[src/rtl/load_store_unit_if.sv]
// Bundles the CPU-side request/response and the data-memory port of the load/store unit.
// The slave modport is the LSU's view; master is the control unit and memory side.
interface load_store_unit_if;
  logic        req_valid;
  logic [5:0]  OP;
  logic [31:0] addr;
  logic [31:0] wdata;
  logic        busy;
  logic        done;
  logic        err;
  logic [31:0] rdata;
  logic        mem_req;
  logic        mem_we;
  logic [31:0] mem_addr;
  logic [3:0]  mem_be;
  logic [31:0] mem_wdata;
  logic        mem_ack;
  logic [31:0] mem_rdata;

  modport slave (
    input  req_valid, OP, addr, wdata, mem_ack, mem_rdata,
    output busy, done, err, rdata, mem_req, mem_we, mem_addr, mem_be, mem_wdata
  );

  modport master (
    output req_valid, OP, addr, wdata, mem_ack, mem_rdata,
    input  busy, done, err, rdata, mem_req, mem_we, mem_addr, mem_be, mem_wdata
  );
endinterface

[src/rtl/load_store_unit.sv]
// Multi-cycle load/store engine: decodes width/sign, checks alignment, runs a
// req/ack memory access (or read-modify-write for sub-word stores) and extends loads.
module load_store_unit #(
  parameter bit BYTE_EN = 1'b1
) (
  input logic              clk,
  input logic              rst,
  load_store_unit_if.slave lsu
);

  localparam logic [5:0] OP_LB  = 6'b100000;
  localparam logic [5:0] OP_LBU = 6'b100100;
  localparam logic [5:0] OP_LH  = 6'b100001;
  localparam logic [5:0] OP_LHU = 6'b100101;
  localparam logic [5:0] OP_LW  = 6'b100011;
  localparam logic [5:0] OP_SB  = 6'b101000;
  localparam logic [5:0] OP_SH  = 6'b101001;
  localparam logic [5:0] OP_SW  = 6'b101011;

  typedef enum logic [2:0] {
    S_IDLE   = 3'd0,
    S_ACCESS = 3'd1,
    S_RMW_RD = 3'd2,
    S_RMW_WR = 3'd3,
    S_DONE   = 3'd4
  } state_t;

  function automatic logic f_legal(input logic [5:0] op);
    case (op)
      OP_LB, OP_LBU, OP_LH, OP_LHU, OP_LW, OP_SB, OP_SH, OP_SW: f_legal = 1'b1;
      default:                                                   f_legal = 1'b0;
    endcase
  endfunction

  function automatic logic f_misaligned(input logic [5:0] op, input logic [1:0] a);
    case (op)
      OP_LH, OP_LHU, OP_SH: f_misaligned = a[0];
      OP_LW, OP_SW:         f_misaligned = (a != 2'b00);
      default:              f_misaligned = 1'b0;
    endcase
  endfunction

  function automatic logic f_is_store(input logic [5:0] op);
    case (op)
      OP_SB, OP_SH, OP_SW: f_is_store = 1'b1;
      default:             f_is_store = 1'b0;
    endcase
  endfunction

  function automatic logic [3:0] f_be(input logic [5:0] op, input logic [1:0] a);
    case (op)
      OP_SB:   f_be = 4'b0001 << a;
      OP_SH:   f_be = 4'b0011 << a;
      OP_SW:   f_be = 4'b1111;
      default: f_be = 4'b0000;
    endcase
  endfunction

  function automatic logic [31:0] f_wlanes(input logic [5:0] op, input logic [31:0] wd);
    case (op)
      OP_SB:   f_wlanes = {4{wd[7:0]}};
      OP_SH:   f_wlanes = {2{wd[15:0]}};
      default: f_wlanes = wd;
    endcase
  endfunction

  function automatic logic [31:0] f_extend(input logic [5:0] op, input logic [1:0] a,
                                           input logic [31:0] rd);
    logic [31:0] sh;
    sh = rd >> {a, 3'b000};
    case (op)
      OP_LB:   f_extend = {{24{sh[7]}}, sh[7:0]};
      OP_LBU:  f_extend = {24'h000000, sh[7:0]};
      OP_LH:   f_extend = {{16{sh[15]}}, sh[15:0]};
      OP_LHU:  f_extend = {16'h0000, sh[15:0]};
      default: f_extend = rd;
    endcase
  endfunction

  function automatic logic [31:0] f_merge(input logic [31:0] old, input logic [31:0] lanes,
                                          input logic [3:0] be);
    for (int k = 0; k < 4; k++) begin
      f_merge[8*k +: 8] = be[k] ? lanes[8*k +: 8] : old[8*k +: 8];
    end
  endfunction

  state_t      r_state;
  state_t      w_next_state;
  logic [5:0]  r_op;
  logic [1:0]  r_lane;
  logic        r_busy;
  logic        r_done;
  logic        r_err;
  logic [31:0] r_rdata;
  logic        r_mem_req;
  logic        r_mem_we;
  logic [31:0] r_mem_addr;
  logic [3:0]  r_mem_be;
  logic [31:0] r_mem_wdata;

  logic        w_bad;
  logic        w_rmw;
  logic [5:0]  w_op_sel;
  logic        w_busy_nxt;
  logic        w_done_nxt;
  logic        w_err_nxt;
  logic        w_we_nxt;

  assign w_bad    = !f_legal(lsu.OP) || f_misaligned(lsu.OP, lsu.addr[1:0]);
  assign w_rmw    = !BYTE_EN && ((lsu.OP == OP_SB) || (lsu.OP == OP_SH));
  assign w_op_sel = (r_state == S_IDLE) ? lsu.OP : r_op;

  // State register
  always_ff @(posedge clk or posedge rst) begin
    if (rst) begin
      r_state <= S_IDLE;
    end else begin
      r_state <= w_next_state;
    end
  end

  // Next-state decode
  always_comb begin
    w_next_state = r_state;
    case (r_state)
      S_IDLE: begin
        if (!lsu.req_valid) begin
          w_next_state = S_IDLE;
        end else if (w_bad) begin
          w_next_state = S_DONE;
        end else if (w_rmw) begin
          w_next_state = S_RMW_RD;
        end else begin
          w_next_state = S_ACCESS;
        end
      end
      S_ACCESS: w_next_state = lsu.mem_ack ? S_DONE   : S_ACCESS;
      S_RMW_RD: w_next_state = lsu.mem_ack ? S_RMW_WR : S_RMW_RD;
      S_RMW_WR: w_next_state = lsu.mem_ack ? S_DONE   : S_RMW_WR;
      S_DONE:   w_next_state = S_IDLE;
      default:  w_next_state = S_IDLE;
    endcase
  end

  // Outputs for the state being entered; registered below so every output is a flop.
  // Only an error path goes IDLE->DONE directly, which is what flags err.
  always_comb begin
    w_busy_nxt = 1'b0;
    w_done_nxt = 1'b0;
    w_err_nxt  = 1'b0;
    w_we_nxt   = 1'b0;
    case (w_next_state)
      S_ACCESS: begin
        w_busy_nxt = 1'b1;
        w_we_nxt   = f_is_store(w_op_sel);
      end
      S_RMW_RD: w_busy_nxt = 1'b1;
      S_RMW_WR: begin
        w_busy_nxt = 1'b1;
        w_we_nxt   = 1'b1;
      end
      S_DONE: begin
        w_done_nxt = 1'b1;
        w_err_nxt  = (r_state == S_IDLE);
      end
      default: w_busy_nxt = 1'b0;
    endcase
  end

  // Output and datapath registers
  always_ff @(posedge clk or posedge rst) begin
    if (rst) begin
      r_op        <= 6'b000000;
      r_lane      <= 2'b00;
      r_busy      <= 1'b0;
      r_done      <= 1'b0;
      r_err       <= 1'b0;
      r_rdata     <= 32'h0000_0000;
      r_mem_req   <= 1'b0;
      r_mem_we    <= 1'b0;
      r_mem_addr  <= 32'h0000_0000;
      r_mem_be    <= 4'b0000;
      r_mem_wdata <= 32'h0000_0000;
    end else begin
      r_busy    <= w_busy_nxt;
      r_done    <= w_done_nxt;
      r_err     <= w_err_nxt;
      r_mem_req <= w_busy_nxt;
      r_mem_we  <= w_we_nxt;
      case (r_state)
        S_IDLE: begin
          if (lsu.req_valid && !w_bad) begin
            r_op        <= lsu.OP;
            r_lane      <= lsu.addr[1:0];
            r_mem_addr  <= {lsu.addr[31:2], 2'b00};
            r_mem_be    <= w_rmw ? 4'b0000 : f_be(lsu.OP, lsu.addr[1:0]);
            r_mem_wdata <= f_wlanes(lsu.OP, lsu.wdata);
          end
        end
        S_ACCESS: begin
          if (lsu.mem_ack && !f_is_store(r_op)) begin
            r_rdata <= f_extend(r_op, r_lane, lsu.mem_rdata);
          end
        end
        // r_mem_wdata already holds the replicated store lanes from acceptance
        S_RMW_RD: begin
          if (lsu.mem_ack) begin
            r_mem_wdata <= f_merge(lsu.mem_rdata, r_mem_wdata, f_be(r_op, r_lane));
            r_mem_be    <= 4'b1111;
          end
        end
        default: ;
      endcase
    end
  end

  assign lsu.busy      = r_busy;
  assign lsu.done      = r_done;
  assign lsu.err       = r_err;
  assign lsu.rdata     = r_rdata;
  assign lsu.mem_req   = r_mem_req;
  assign lsu.mem_we    = r_mem_we;
  assign lsu.mem_addr  = r_mem_addr;
  assign lsu.mem_be    = r_mem_be;
  assign lsu.mem_wdata = r_mem_wdata;

endmodule
[src/flat_wrapper.sv]
// flat-port wrapper written by rule: the top's interface ports become plain ports
module load_store_unit_flat 
#(
  parameter bit BYTE_EN = 1'b1
)
  (clk, rst, lsu_req_valid, lsu_OP, lsu_addr, lsu_wdata, lsu_mem_ack, lsu_mem_rdata, lsu_busy, lsu_done, lsu_err, lsu_rdata, lsu_mem_req, lsu_mem_we, lsu_mem_addr, lsu_mem_be, lsu_mem_wdata);
  load_store_unit_if lsu_i ();
  input logic clk;
  input logic rst;
  input wire logic [$bits(lsu_i.req_valid)-1:0] lsu_req_valid;
  input wire logic [$bits(lsu_i.OP)-1:0] lsu_OP;
  input wire logic [$bits(lsu_i.addr)-1:0] lsu_addr;
  input wire logic [$bits(lsu_i.wdata)-1:0] lsu_wdata;
  input wire logic [$bits(lsu_i.mem_ack)-1:0] lsu_mem_ack;
  input wire logic [$bits(lsu_i.mem_rdata)-1:0] lsu_mem_rdata;
  output wire logic [$bits(lsu_i.busy)-1:0] lsu_busy;
  output wire logic [$bits(lsu_i.done)-1:0] lsu_done;
  output wire logic [$bits(lsu_i.err)-1:0] lsu_err;
  output wire logic [$bits(lsu_i.rdata)-1:0] lsu_rdata;
  output wire logic [$bits(lsu_i.mem_req)-1:0] lsu_mem_req;
  output wire logic [$bits(lsu_i.mem_we)-1:0] lsu_mem_we;
  output wire logic [$bits(lsu_i.mem_addr)-1:0] lsu_mem_addr;
  output wire logic [$bits(lsu_i.mem_be)-1:0] lsu_mem_be;
  output wire logic [$bits(lsu_i.mem_wdata)-1:0] lsu_mem_wdata;
  assign lsu_i.req_valid = lsu_req_valid;
  assign lsu_i.OP = lsu_OP;
  assign lsu_i.addr = lsu_addr;
  assign lsu_i.wdata = lsu_wdata;
  assign lsu_i.mem_ack = lsu_mem_ack;
  assign lsu_i.mem_rdata = lsu_mem_rdata;
  assign lsu_busy = lsu_i.busy;
  assign lsu_done = lsu_i.done;
  assign lsu_err = lsu_i.err;
  assign lsu_rdata = lsu_i.rdata;
  assign lsu_mem_req = lsu_i.mem_req;
  assign lsu_mem_we = lsu_i.mem_we;
  assign lsu_mem_addr = lsu_i.mem_addr;
  assign lsu_mem_be = lsu_i.mem_be;
  assign lsu_mem_wdata = lsu_i.mem_wdata;
  load_store_unit #(.BYTE_EN(BYTE_EN)) u_core (.clk(clk), .rst(rst), .lsu(lsu_i));
endmodule
[config.mk]
export PLATFORM = ihp-sg13g2
export DESIGN_NAME = load_store_unit_flat
export DESIGN_NICKNAME = d
export VERILOG_FILES = /design/src/rtl/load_store_unit_if.sv /design/src/rtl/load_store_unit.sv /design/src/flat_wrapper.sv
export SDC_FILE = /design/constraint.sdc
export NUM_CORES = 1
export LEC_CHECK = 0
export ABC_CLOCK_PERIOD_IN_PS = 3400
export BUFFER_PORTS_ARGS = -buffer_cell sg13g2_buf_2
export CAP_MARGIN = 20
export CORE_MARGIN = 35
export CORE_UTILIZATION = 56
export CTS_CLUSTER_SIZE = 4
export DETAILED_ROUTE_END_ITERATION = 6
export HOLD_SLACK_MARGIN = 0.15
export PLACE_DENSITY = 0.95
export SLEW_MARGIN = 10
export SYNTH_ARGS = -nofsm -noshare
export SYNTH_HDL_FRONTEND = slang
export SYNTH_SLANG_ARGS = --single-unit
[constraint.sdc]
create_clock -name clk -period 3.4 [get_ports clk]
set_input_delay 0.17 -clock clk [delete_from_list [all_inputs] [get_ports clk]]
set_output_delay 0.17 -clock clk [all_outputs]
set_load 0.05 [all_outputs]
==> out/metrics.csv, run 1 <==
metric,value,unit
avgViaCountPerCell,6.63,
grt_max_degree,17,
taps,0,
syn_inst,567,
irDropWorstVdd,0.00619,V
drc,0,
die_w,209,um
clk-insertion-delay-late,0.29,ns
critical_path_class,input port to flip-flop,
maxSlewViolCount,0,
rows,36,
cp-end-kind,flip-flop,
grt_overflow,0,
ys.warnings.count,1,
portBuffers,208,
yosys.area.top_type,dfrbpq_1,
route.metal4.wl,2.14,mm
crit_required,3.57,ns
boundaryPins,211,
syn_avg_cell_area,19.1,um2
hold_class,input port to flip-flop,
wl_metal2,16.1,mm
vias,5684,
drtIter0Drc,520,
place_hpwl,25.8,mm
design.die.area,43700,um2
startpoint_type,input port,
ctsHoldBuffers,53,
fp.dieH,209,um
finalCritPeriodShare,59.9,%
antenna_found_initial,0,
p_per_area,365,nW/um2
gp_congestion,0.601,
outcome,"finished, violations left",
fin_skew,0.00259,ns
report.power.total,5.18,mW
drive_above_1_share,27.3,%
setup-violations-final,0,
nNetsFinal,965,
rsz0062_at_grt,no,
area.growth.synth_to_final,30.8,%
syn_area,10800,um2
stdcell_count,857,
p_leak,429,nW
drv_fanout,1,
fin_crit,2.04,ns
synth.area.top_cells,"dfrbpq_1, mux2_1, o21ai_1, nand2_1, a22oi_1",
synth.distinct_cells,32,
ys_seq_elements,112,
place_area,12600,um2
synth_commonest_cells,"mux2_1, dfrbpq_1, o21ai_1",
yosys_most_used_dff,dfrbpq_1,
grt_pass1_vias,5574,
cp.arrival,2.21,ns
htreeDepth,4,
synth_top_area_share,50.6,%
design.core.area,18900,um2
synth_most_common_cell,mux2_1,
wl,32.9,mm
maxCapViolCount,0,
tightest_slew,0.647,ns
fin_tns_setup,0,ns
cts_buffer_depth,2,
dr.pass1.iters,5,
seq_area_frac_synth,50.6,%
placed_cells,787,
cts.sinks,112,
diodes,0,
cts_buffers,17,
grt_use_total,9.60,%
cts_resized,0,
fmax,491,MHz
detail-route-antenna-nets,0,
cts_tree,done,
path_clk_slew,0.03,ns
avgRoutedWirePerCell,38.4,um
wl_metal3,14.6,mm
initial_core_util,57.4,%
cts_root_buf,buf_8,
grt_pass1_wl,46.9,mm
final_area,14200,um2
violations,fanout limit,
nFillCells,737,
slew_headroom,74.2,%
hold_viol_final,0,
cts_setup_buffers,0,
crit_path_max_fanout,8,
[cell families after synthesis]
kind of cell,count (synthesis),share of synthesized area (%)
other,1,0.0670
buffers and inverters,91,7.60
DFF,112,50.6
muxes,123,20.8
and+or+nand+nor,124,9.98
AOI/OAI and AO/OA,116,11.0
[power by group]
part	internal (mW)	switching [mW]
Sequential	2.30	0.158
Clock	0.704	0.363
Combinational	0.542	1.12
Total	3.54	1.64
[state kept, by name (all words and copies together), names as in the netlist, 2 cells and up]
signal                flops
u_core.lsu.mem_addr      30
u_core.lsu.mem_be         4
u_core.lsu.mem_wdata     32
u_core.lsu.rdata         32
u_core.r_lane             2
u_core.r_op               6
u_core.r_state            2
[layout make-up]
type	instances	area (um2)	share of cell area, %
Clock buffer	17	749	5.28
Inverter	46	250	1.77
Multi-Input combinational cell	363	4520	31.9
Sequential cell	112	5490	38.7
Tie cell	2	14.5	0.102
Timing Repair Buffer	317	3160	22.3
[cell usage in the layout, fill, tap and decap left out]
cell / synthesis / final
buf_2: 10 / 209
mux2_1: 122 / 122
dfrbpq_1: 112 / 112
buf_1: 16 / 55
dlygate4sd3_1: 0 / 53
o21ai_1: 52 / 52
nand2_1: 48 / 48
inv_1: 46 / 46
a22oi_1: 30 / 30
nand2b_1: 18 / 18
a21oi_1: 16 / 16
buf_16: 0 / 16
nand3_1: 12 / 12
nand4_1: 9 / 9
a21o_1: 8 / 8
nor2_1: 8 / 8
a221oi_1: 7 / 7
or2_1: 6 / 6
nor2b_1: 5 / 5
nor3_1: 4 / 4
a21oi_2: 3 / 3
and2_1: 3 / 3
nor2_2: 2 / 2
nor2b_2: 2 / 2
nand3b_1: 2 / 2
tielo: 1 / 2
nor4_1: 1 / 1
or4_1: 1 / 1
nor3_2: 1 / 1
and3_1: 1 / 1
mux4_1: 1 / 1
and4_1: 1 / 1
buf_8: 10 / 1
[path summary, 6_finish.rpt]
kind | from | to | slack [ns] | cells after the start
max | lsu_OP[2] | u_core.lsu.mem_wdata[26] | 1.36 | 9
min | lsu_mem_rdata[15] | u_core.lsu.rdata[15] | 0.15 | 3
max reg2reg | u_core.lsu.done | u_core.lsu.mem_wdata[25] | 1.57 | 8
min reg2reg | u_core.lsu.rdata[29] | u_core.lsu.rdata[29] | 0.29 | 2
max in group asynchronous | rst | u_core.lsu.rdata[2] | 2.26 | 6
min in group asynchronous | rst | u_core.lsu.mem_wdata[29] | 0.35 | 3
[critical path, stage by stage]
cell and delay, ns:
dlygate4sd3_1 0.37, buf_2 0.11, nand2b_1 0.13, nor3_1 0.47
buf_2 0.26, buf_1 0.23, mux2_1 0.22, mux2_1 0.13
mux2_1 0.13
[stage by stage]
| stage | setup slack, ns | hold WS, ns | util (%) |
|---|---|---|---|
| 6_report | 1.36 | 0.154 | 75.1 |
| 5_1_grt | 1.32 | 0.159 | 75.1 |
| 4_1_cts | 1.51 | 0.150 | 75.1 |
| 3_5_place_dp | 1.55 | 0.288 | 66.6 |
| 3_3_place_gp | 1.67 | 0.272 | 66.6 |
| 2_1_floorplan | 1.10 | 0.266 | - |
[per-layer routing]
metal,GRT usage [%],share of wire [%],up-vias
Metal1,-,-,2644
Metal2,23.5,49,2703
Metal3,15.3,45,333
Metal4,0.468,6.5,4
Metal5,0,0.11,-
Note: power is estimated with default switching activity, not from simulation.
==> inputs of run 2 (changes only) <==
--- a/config.mk
+++ b/config.mk
@@ -5,15 +5,15 @@
 export SDC_FILE = /design/constraint.sdc
 export NUM_CORES = 1
 export LEC_CHECK = 0
-export ABC_CLOCK_PERIOD_IN_PS = 3400
+export ABC_CLOCK_PERIOD_IN_PS = 1940
 export BUFFER_PORTS_ARGS = -buffer_cell sg13g2_buf_2
 export CAP_MARGIN = 20
 export CORE_MARGIN = 35
-export CORE_UTILIZATION = 56
+export CORE_UTILIZATION = 52
 export CTS_CLUSTER_SIZE = 4
 export DETAILED_ROUTE_END_ITERATION = 6
 export HOLD_SLACK_MARGIN = 0.15
-export PLACE_DENSITY = 0.95
+export PLACE_DENSITY = 0.92
 export SLEW_MARGIN = 10
 export SYNTH_ARGS = -nofsm -noshare
 export SYNTH_HDL_FRONTEND = slang
==> constraint.sdc (replaced) <==
create_clock -name clk -period 1.94 [get_ports clk]
set_input_delay 0.097 -clock clk [delete_from_list [all_inputs] [get_ports clk]]
set_output_delay 0.097 -clock clk [all_outputs]
set_load 0.05 [all_outputs]
==> run 2 against run 1 <==
  * The run still ends with fanout limit unresolved
  * Count of clock-buffer cells in the layout is the same
  * Non-clock buffer count grew 33
  * Core utilization shrank 2.3 points
  * Final cell count grew 3.9%
  * Sequential power grew 76%
  * Global-route usage grew 0.056 points
  * Critical endpoint is now u_core.lsu.mem_wdata[3]
==> out/metrics.csv, run 2 (synthesized netlist as in run 1, its figures left out) <==
metric,value,unit,change
outcome,"finished, violations left",,
violations,fanout limit,,
wl_metal3,15.1,mm,+3.0%
crit_required,2.11,ns,-1.46 ns
layout_common_cells,"buf_2, mux2_1, dfrbpq_1, dlygate4sd3_1, buf_1",,
detail-route-antenna-nets,0,,unchanged
wl_metal2,16.6,mm,+3.0%
fp.dieH,214,um,+2.5%
tightest_slew,0.676,ns,+0.0292 ns
finalCritPeriodShare,94.3,%,
cts_buffers,17,,unchanged
hold_viol_final,0,,unchanged
drv_fanout,1,,unchanged
post-place-ws,0.497,ns,-1.05 ns
rsz0062_at_grt,no,,
initial_core_util,53.8,%,-3.6 points
vias,5805,,+2.1%
place_hpwl,25.3,mm,-1.8%
cp-end-kind,flip-flop,,
critical_path_class,flip-flop to flip-flop,,
rows,37,,+2.8%
crit_path_max_fanout,8,,unchanged
route.metal4.wl,2.78,mm,+30%
cp.arrival,2.00,ns,-0.21 ns
internal_power,6.24,mW,+76%
avgRoutedWirePerCell,38.8,um,+1.0%
report.power.total,9.16,mW,+77%
path_clk_slew,0.03,ns,about the same
grt_use_total,9.65,%,+0.056 points
p_sw_share,31.9,%,+0.31 points
gp_congestion,0.612,,+1.8%
slew_headroom,73.0,%,-1.2 points
wl,34.5,mm,+4.9%
avgViaCountPerCell,6.52,,-1.7%
nNetsFinal,998,,+3.4%
maxSlewViolCount,0,,unchanged
irDropWorstVdd,0.0494,V,+700%
startpoint_type,flip-flop,,
grt_overflow,0,,unchanged
cts.sinks,112,,unchanged
taps,0,,unchanged
hold_class,input port to flip-flop,,
grt_max_degree,17,,unchanged
fmax,547,MHz,
maxCapViolCount,0,,unchanged
timing.rr.start,u_core.r_state[0],,
p_comb_share,32.3,%,+0.3 points
fin_tns_setup,0,ns,unchanged
setup-violations-final,0,,unchanged
clk-insertion-delay-late,0.30,ns,about the same
cts_setup_buffers,0,,unchanged
p_leak,490,nW,+14%
dr.pass1.iters,5,,unchanged
cts_buffer_depth,2,,unchanged
worst_slack,0.111,ns,-1.25 ns
area.growth.synth_to_final,35.4,%,
cts_tree,done,,
antenna_found_initial,0,,unchanged
design.die.area,46000,um2,+5.1%
p_per_area,624,nW/um2,+71%
portBuffers,208,,unchanged
grt_pass1_wl,48.3,mm,+3.2%
drtIter0Drc,492,,-5.4%
final_area,14700,um2,+3.5%
place_area,12600,um2,+0.37%
boundaryPins,211,,unchanged
p_seq_share,47.1,%,-0.3 points
fin_skew,0.00778,ns,+0.00519 ns
drive_above_1_share,26.6,%,-0.68 points
htreeDepth,4,,unchanged
nFillCells,776,,+5.3%
fin_crit,1.83,ns,
design.core.area,20100,um2,+6.7%
layout_commonest_cell,buf_2,,
crit_start,u_core.r_state[0],,
clkPwrFrac,20.6,%,about the same
grt_pass1_vias,5834,,+4.7%
drc,0,,unchanged
min_from,lsu_wdata[31],,
diodes,0,,unchanged
netSwitchingPower,2.93,mW,+79%
die_w,214,um,+2.5%
cts_root_buf,buf_8,,
-- run 2: final cells by class --
| class | instances | area, um2 | area share (%) |
|---|---|---|---|
| clock buffer | 17 | 749 | 5.11 |
| sequential | 112 | 5490 | 37.4 |
| inverter | 46 | 252 | 1.72 |
| timing repair buffer | 350 | 3650 | 24.8 |
| multi-input combinational | 363 | 4530 | 30.8 |
| tie | 2 | 14.5 | 0.0989 |
-- run 2: stage by stage --
| stage | hold WS [ns] | util, % | instances |
|---|---|---|---|
| final | 0.173 | 72.9 | 890 |
| after global routing | 0.157 | 72.9 | 890 |
| after CTS | 0.155 | 72.8 | 889 |
| after detailed placement | 0.288 | 62.6 | 793 |
| after global placement | 0.284 | 62.6 | 793 |
| after floorplan | 0.193 | - | 568 |
-- run 2: power by group through the flow --
stage	combinational (mW)	sequential, mW	clock, mW
after CTS	2.91	4.29	1.89
after global placement	2.76	4.29	0
after global routing	3.12	4.36	1.99
after detailed placement	2.81	4.31	0
final	2.96	4.32	1.89
after floorplan	0.881	5.31	0
-- run 2: worst max-delay path: stages, from the launching register on --
cell and delay, ns:
dfrbpq_1 0.24, nor2_2 0.13, nand2_2 0.20, buf_1 0.21
buf_1 0.20, nand2_1 0.11, o21ai_1 0.09, dlygate4sd3_1 0.41
mux2_1 0.12
-- run 2: what timing repair did --
item	CTS	global route
hold buffers	79	1
resized for setup	0	1
endpoints found under the hold margin	103	1
setup endpoints to repair	0	1
-- run 2: path summary, 6_finish.rpt --
kind / end / slack [ns] / depth (start not counted)
max in group asynchronous: u_core.lsu.mem_wdata[30] / 0.71 / 6
min reg2reg: u_core.r_op[4] / 0.30 / 1
max: u_core.lsu.mem_wdata[3] / 0.11 / 8
max reg2reg: u_core.lsu.mem_wdata[3] / 0.11 / 8
min: u_core.lsu.mem_wdata[31] / 0.17 / 4
min in group asynchronous: u_core.lsu.mem_be[1] / 0.46 / 3
-- run 2: routing by layer --
| metal | global-route usage [%] | share of wire, % | up-vias |
|---|---|---|---|
| Metal3 | 15.0 | 44 | 363 |
| Metal4 | 0.971 | 8.1 | 8 |
| Metal2 | 23.7 | 48 | 2728 |
| Metal5 | 0 | 0.22 | - |
| Metal1 | - | - | 2706 |
==> inputs of run 3 (changes only) <==
--- a/config.mk
+++ b/config.mk
@@ -5,15 +5,16 @@
 export SDC_FILE = /design/constraint.sdc
 export NUM_CORES = 1
 export LEC_CHECK = 0
-export ABC_CLOCK_PERIOD_IN_PS = 1940
 export BUFFER_PORTS_ARGS = -buffer_cell sg13g2_buf_2
 export CAP_MARGIN = 20
+export CELL_PAD_IN_SITES_DETAIL_PLACEMENT = 0
+export CELL_PAD_IN_SITES_GLOBAL_PLACEMENT = 1
 export CORE_MARGIN = 35
-export CORE_UTILIZATION = 52
+export CORE_UTILIZATION = 42
 export CTS_CLUSTER_SIZE = 4
 export DETAILED_ROUTE_END_ITERATION = 6
 export HOLD_SLACK_MARGIN = 0.15
-export PLACE_DENSITY = 0.92
+export PLACE_DENSITY = 0.93
 export SLEW_MARGIN = 10
 export SYNTH_ARGS = -nofsm -noshare
 export SYNTH_HDL_FRONTEND = slang
==> run 3 against run 2 <==
  * The run still ends with fanout limit unresolved
  * Global-route usage down 1.6 points
  * Via count down 5.8%
  * Final area up 1.2%
  * Setup slack better by 0.16 ns
  * Routed wire length down 4.4%
  * Core utilization down 13 points
  * Power down 0.68%
  * Sequential share of layout area down 0.44 points
  * Clock skew down 0.0020 ns
  * First-iteration DRC count down 29%
  * Highest routed layer is now Metal4
==> out/metrics.csv, run 3 (synthesized netlist as in run 1, its figures left out) <==
metric,value,unit,change
critPathSlowestCell,dlygate4sd3_1,,
layout_common_cells,"buf_2, mux2_1, dfrbpq_1, dlygate4sd3_1, buf_1",,
outcome,"finished, violations left",,
drive_above_1_share,26.6,%,-0.074 points
clk-insertion-delay-late,0.30,ns,about the same
die_w,231,um,+7.6%
cts_tree,done,,
area.growth.synth_to_final,37.0,%,
tightest_slew,0.635,ns,-0.0418 ns
crit_path_max_fanout,8,,unchanged
diodes,0,,unchanged
nFillCells,1225,,+58%
grt_max_degree,17,,unchanged
grt_pass1_wl,47.0,mm,-2.8%
setup-violations-final,0,,unchanged
drtIter0Drc,351,,-29%
fmax,601,MHz,+9.9%
cp.arrival,1.85,ns,-0.15 ns
avgViaCountPerCell,6.07,,-6.9%
multi_input_area,4520,um2,about the same
cts_resized,0,,unchanged
finalCritPeriodShare,85.8,%,-8.5 points
regArea,5490,um2,unchanged
cp-end-kind,flip-flop,,
cpPeakStageDelay,0.40,ns,about the same
vias,5467,,-5.8%
cts_buffers,17,,unchanged
wl,33.0,mm,-4.4%
p_comb_share,32.3,%,about the same
clkPwrFrac,20.6,%,about the same
grt_overflow,0,,unchanged
critical_path_class,flip-flop to flip-flop,,
netSwitchingPower,2.85,mW,-2.5%
antenna_found_initial,0,,unchanged
violations,fanout limit,,
cts.sinks,112,,unchanged
maxCapViolCount,0,,unchanged
path_clk_slew,0.03,ns,about the same
fin_tns_setup,0,ns,unchanged
irDropWorstVdd,0.00744,V,-85%
design.die.area,53200,um2,+16%
cts_root_buf,buf_8,,
p_sw_share,31.4,%,-0.58 points
design.core.area,24800,um2,+23%
slew_headroom,74.7,%,+1.7 points
fin_skew,0.00579,ns,-0.00198 ns
rsz0062_at_grt,no,,
htreeDepth,4,,unchanged
detail-route-antenna-nets,0,,unchanged
startpoint_type,flip-flop,,
rows,41,,+11%
dr.pass1.iters,6,,+1
crit_required,2.12,ns,about the same
hold_class,input port to flip-flop,,
layout_commonest_cell,buf_2,,
path_cells,buf_1 -> nand2_1 -> buf_4 -> buf_1 -> nand2_1 -> o21ai_1 -> dlygate4sd3_1 -> mux2_1,,
p_seq_share,47.2,%,about the same
maxSlewViolCount,0,,unchanged
p_leak,758,nW,+55%
taps,0,,unchanged
fin_util,59.8,%,-13 points
nNetsFinal,1008,,+1.0%
gp_congestion,0.609,,-0.47%
grt_use_total,8.01,%,-1.6 points
drc,0,,unchanged
initial_core_util,43.6,%,-10 points
internal_power,6.25,mW,+0.16%
place_hpwl,26.0,mm,+2.7%
grt_pass1_vias,5681,,-2.6%
cts_buffer_depth,2,,unchanged
drv_fanout,1,,unchanged
p_per_area,613,nW/um2,-1.9%
hold_viol_final,0,,unchanged
avgRoutedWirePerCell,36.7,um,-5.5%
fin_crit,1.66,ns,-0.165 ns
fp.dieH,231,um,+7.6%
portBuffers,208,,unchanged
boundaryPins,211,,unchanged
==> run 3: worst paths after layout <==
kind                                          start                 endpoint  slack, ns  cells past startpoint
worst max-delay path              u_core.r_state[1]  u_core.lsu.mem_wdata[3]       0.28                      8
min in group asynchronous                       rst  u_core.lsu.mem_addr[16]       0.54                      4
worst max register to register    u_core.r_state[1]  u_core.lsu.mem_wdata[3]       0.28                      8
worst min register to register  u_core.lsu.rdata[7]      u_core.lsu.rdata[7]       0.28                      2
worst min-delay path                      lsu_OP[4]           u_core.r_op[3]       0.17                      6
max in group asynchronous                       rst  u_core.lsu.mem_addr[21]       0.85                      6
==> run 3: layout make-up <==
type | count | share of cell area [%]
inverters | 46 | 1.70
tie cells | 2 | 0.0977
flip-flops and latches | 112 | 36.9
multi-input cells | 363 | 30.5
clock buffers | 17 | 5.05
repair buffers | 360 | 25.8
==> run 3: critical path, delay by kind of cell (launching register included) <==
family                 cells  cell delay [ns]
multiplexers               1             0.11
AO/OA/AOI/OAI              1             0.06
AND/OR/NAND/NOR            2             0.30
flip-flops                 1             0.20
buffers and inverters      4             0.87
==> run 3: repair_timing <==
action                                  in CTS  in global routing
hold buffers                                90                  0
setup buffers                                0                  0
endpoints found under the hold margin      111                  0
endpoints found under the setup margin       0                  0
==> run 3: layer usage <==
layer,wire length (um),vias up,track usage [%]
Metal5,0,-,0
Metal4,1560,0,0.443
Metal3,15100,182,13.1
Metal2,16300,2552,19.1
Metal1,-,2733,-
==> run 3: power groups by stage <==
stage / clock network, mW / registers (mW) / logic (mW)
floorplan: 0 / 5.31 / 0.881
global placement: 0 / 4.30 / 2.79
detailed placement: 0 / 4.30 / 2.82
CTS: 1.90 / 4.29 / 2.93
global route: 1.99 / 4.35 / 3.13
finish: 1.87 / 4.29 / 2.94
==> run 3: through the flow <==
stage	total power [mW]	hold slack, ns	cells	cell area (um2)	setup WS [ns]
3_3_place_gp	7.09	0.276	793	12600	0.472
6_report	9.10	0.170	900	14900	0.276
4_1_cts	9.12	0.152	900	14900	0.292
3_5_place_dp	7.13	0.277	793	12600	0.432
2_1_floorplan	6.19	0.193	568	10900	0.654
5_1_grt	9.47	0.169	900	14900	0.171
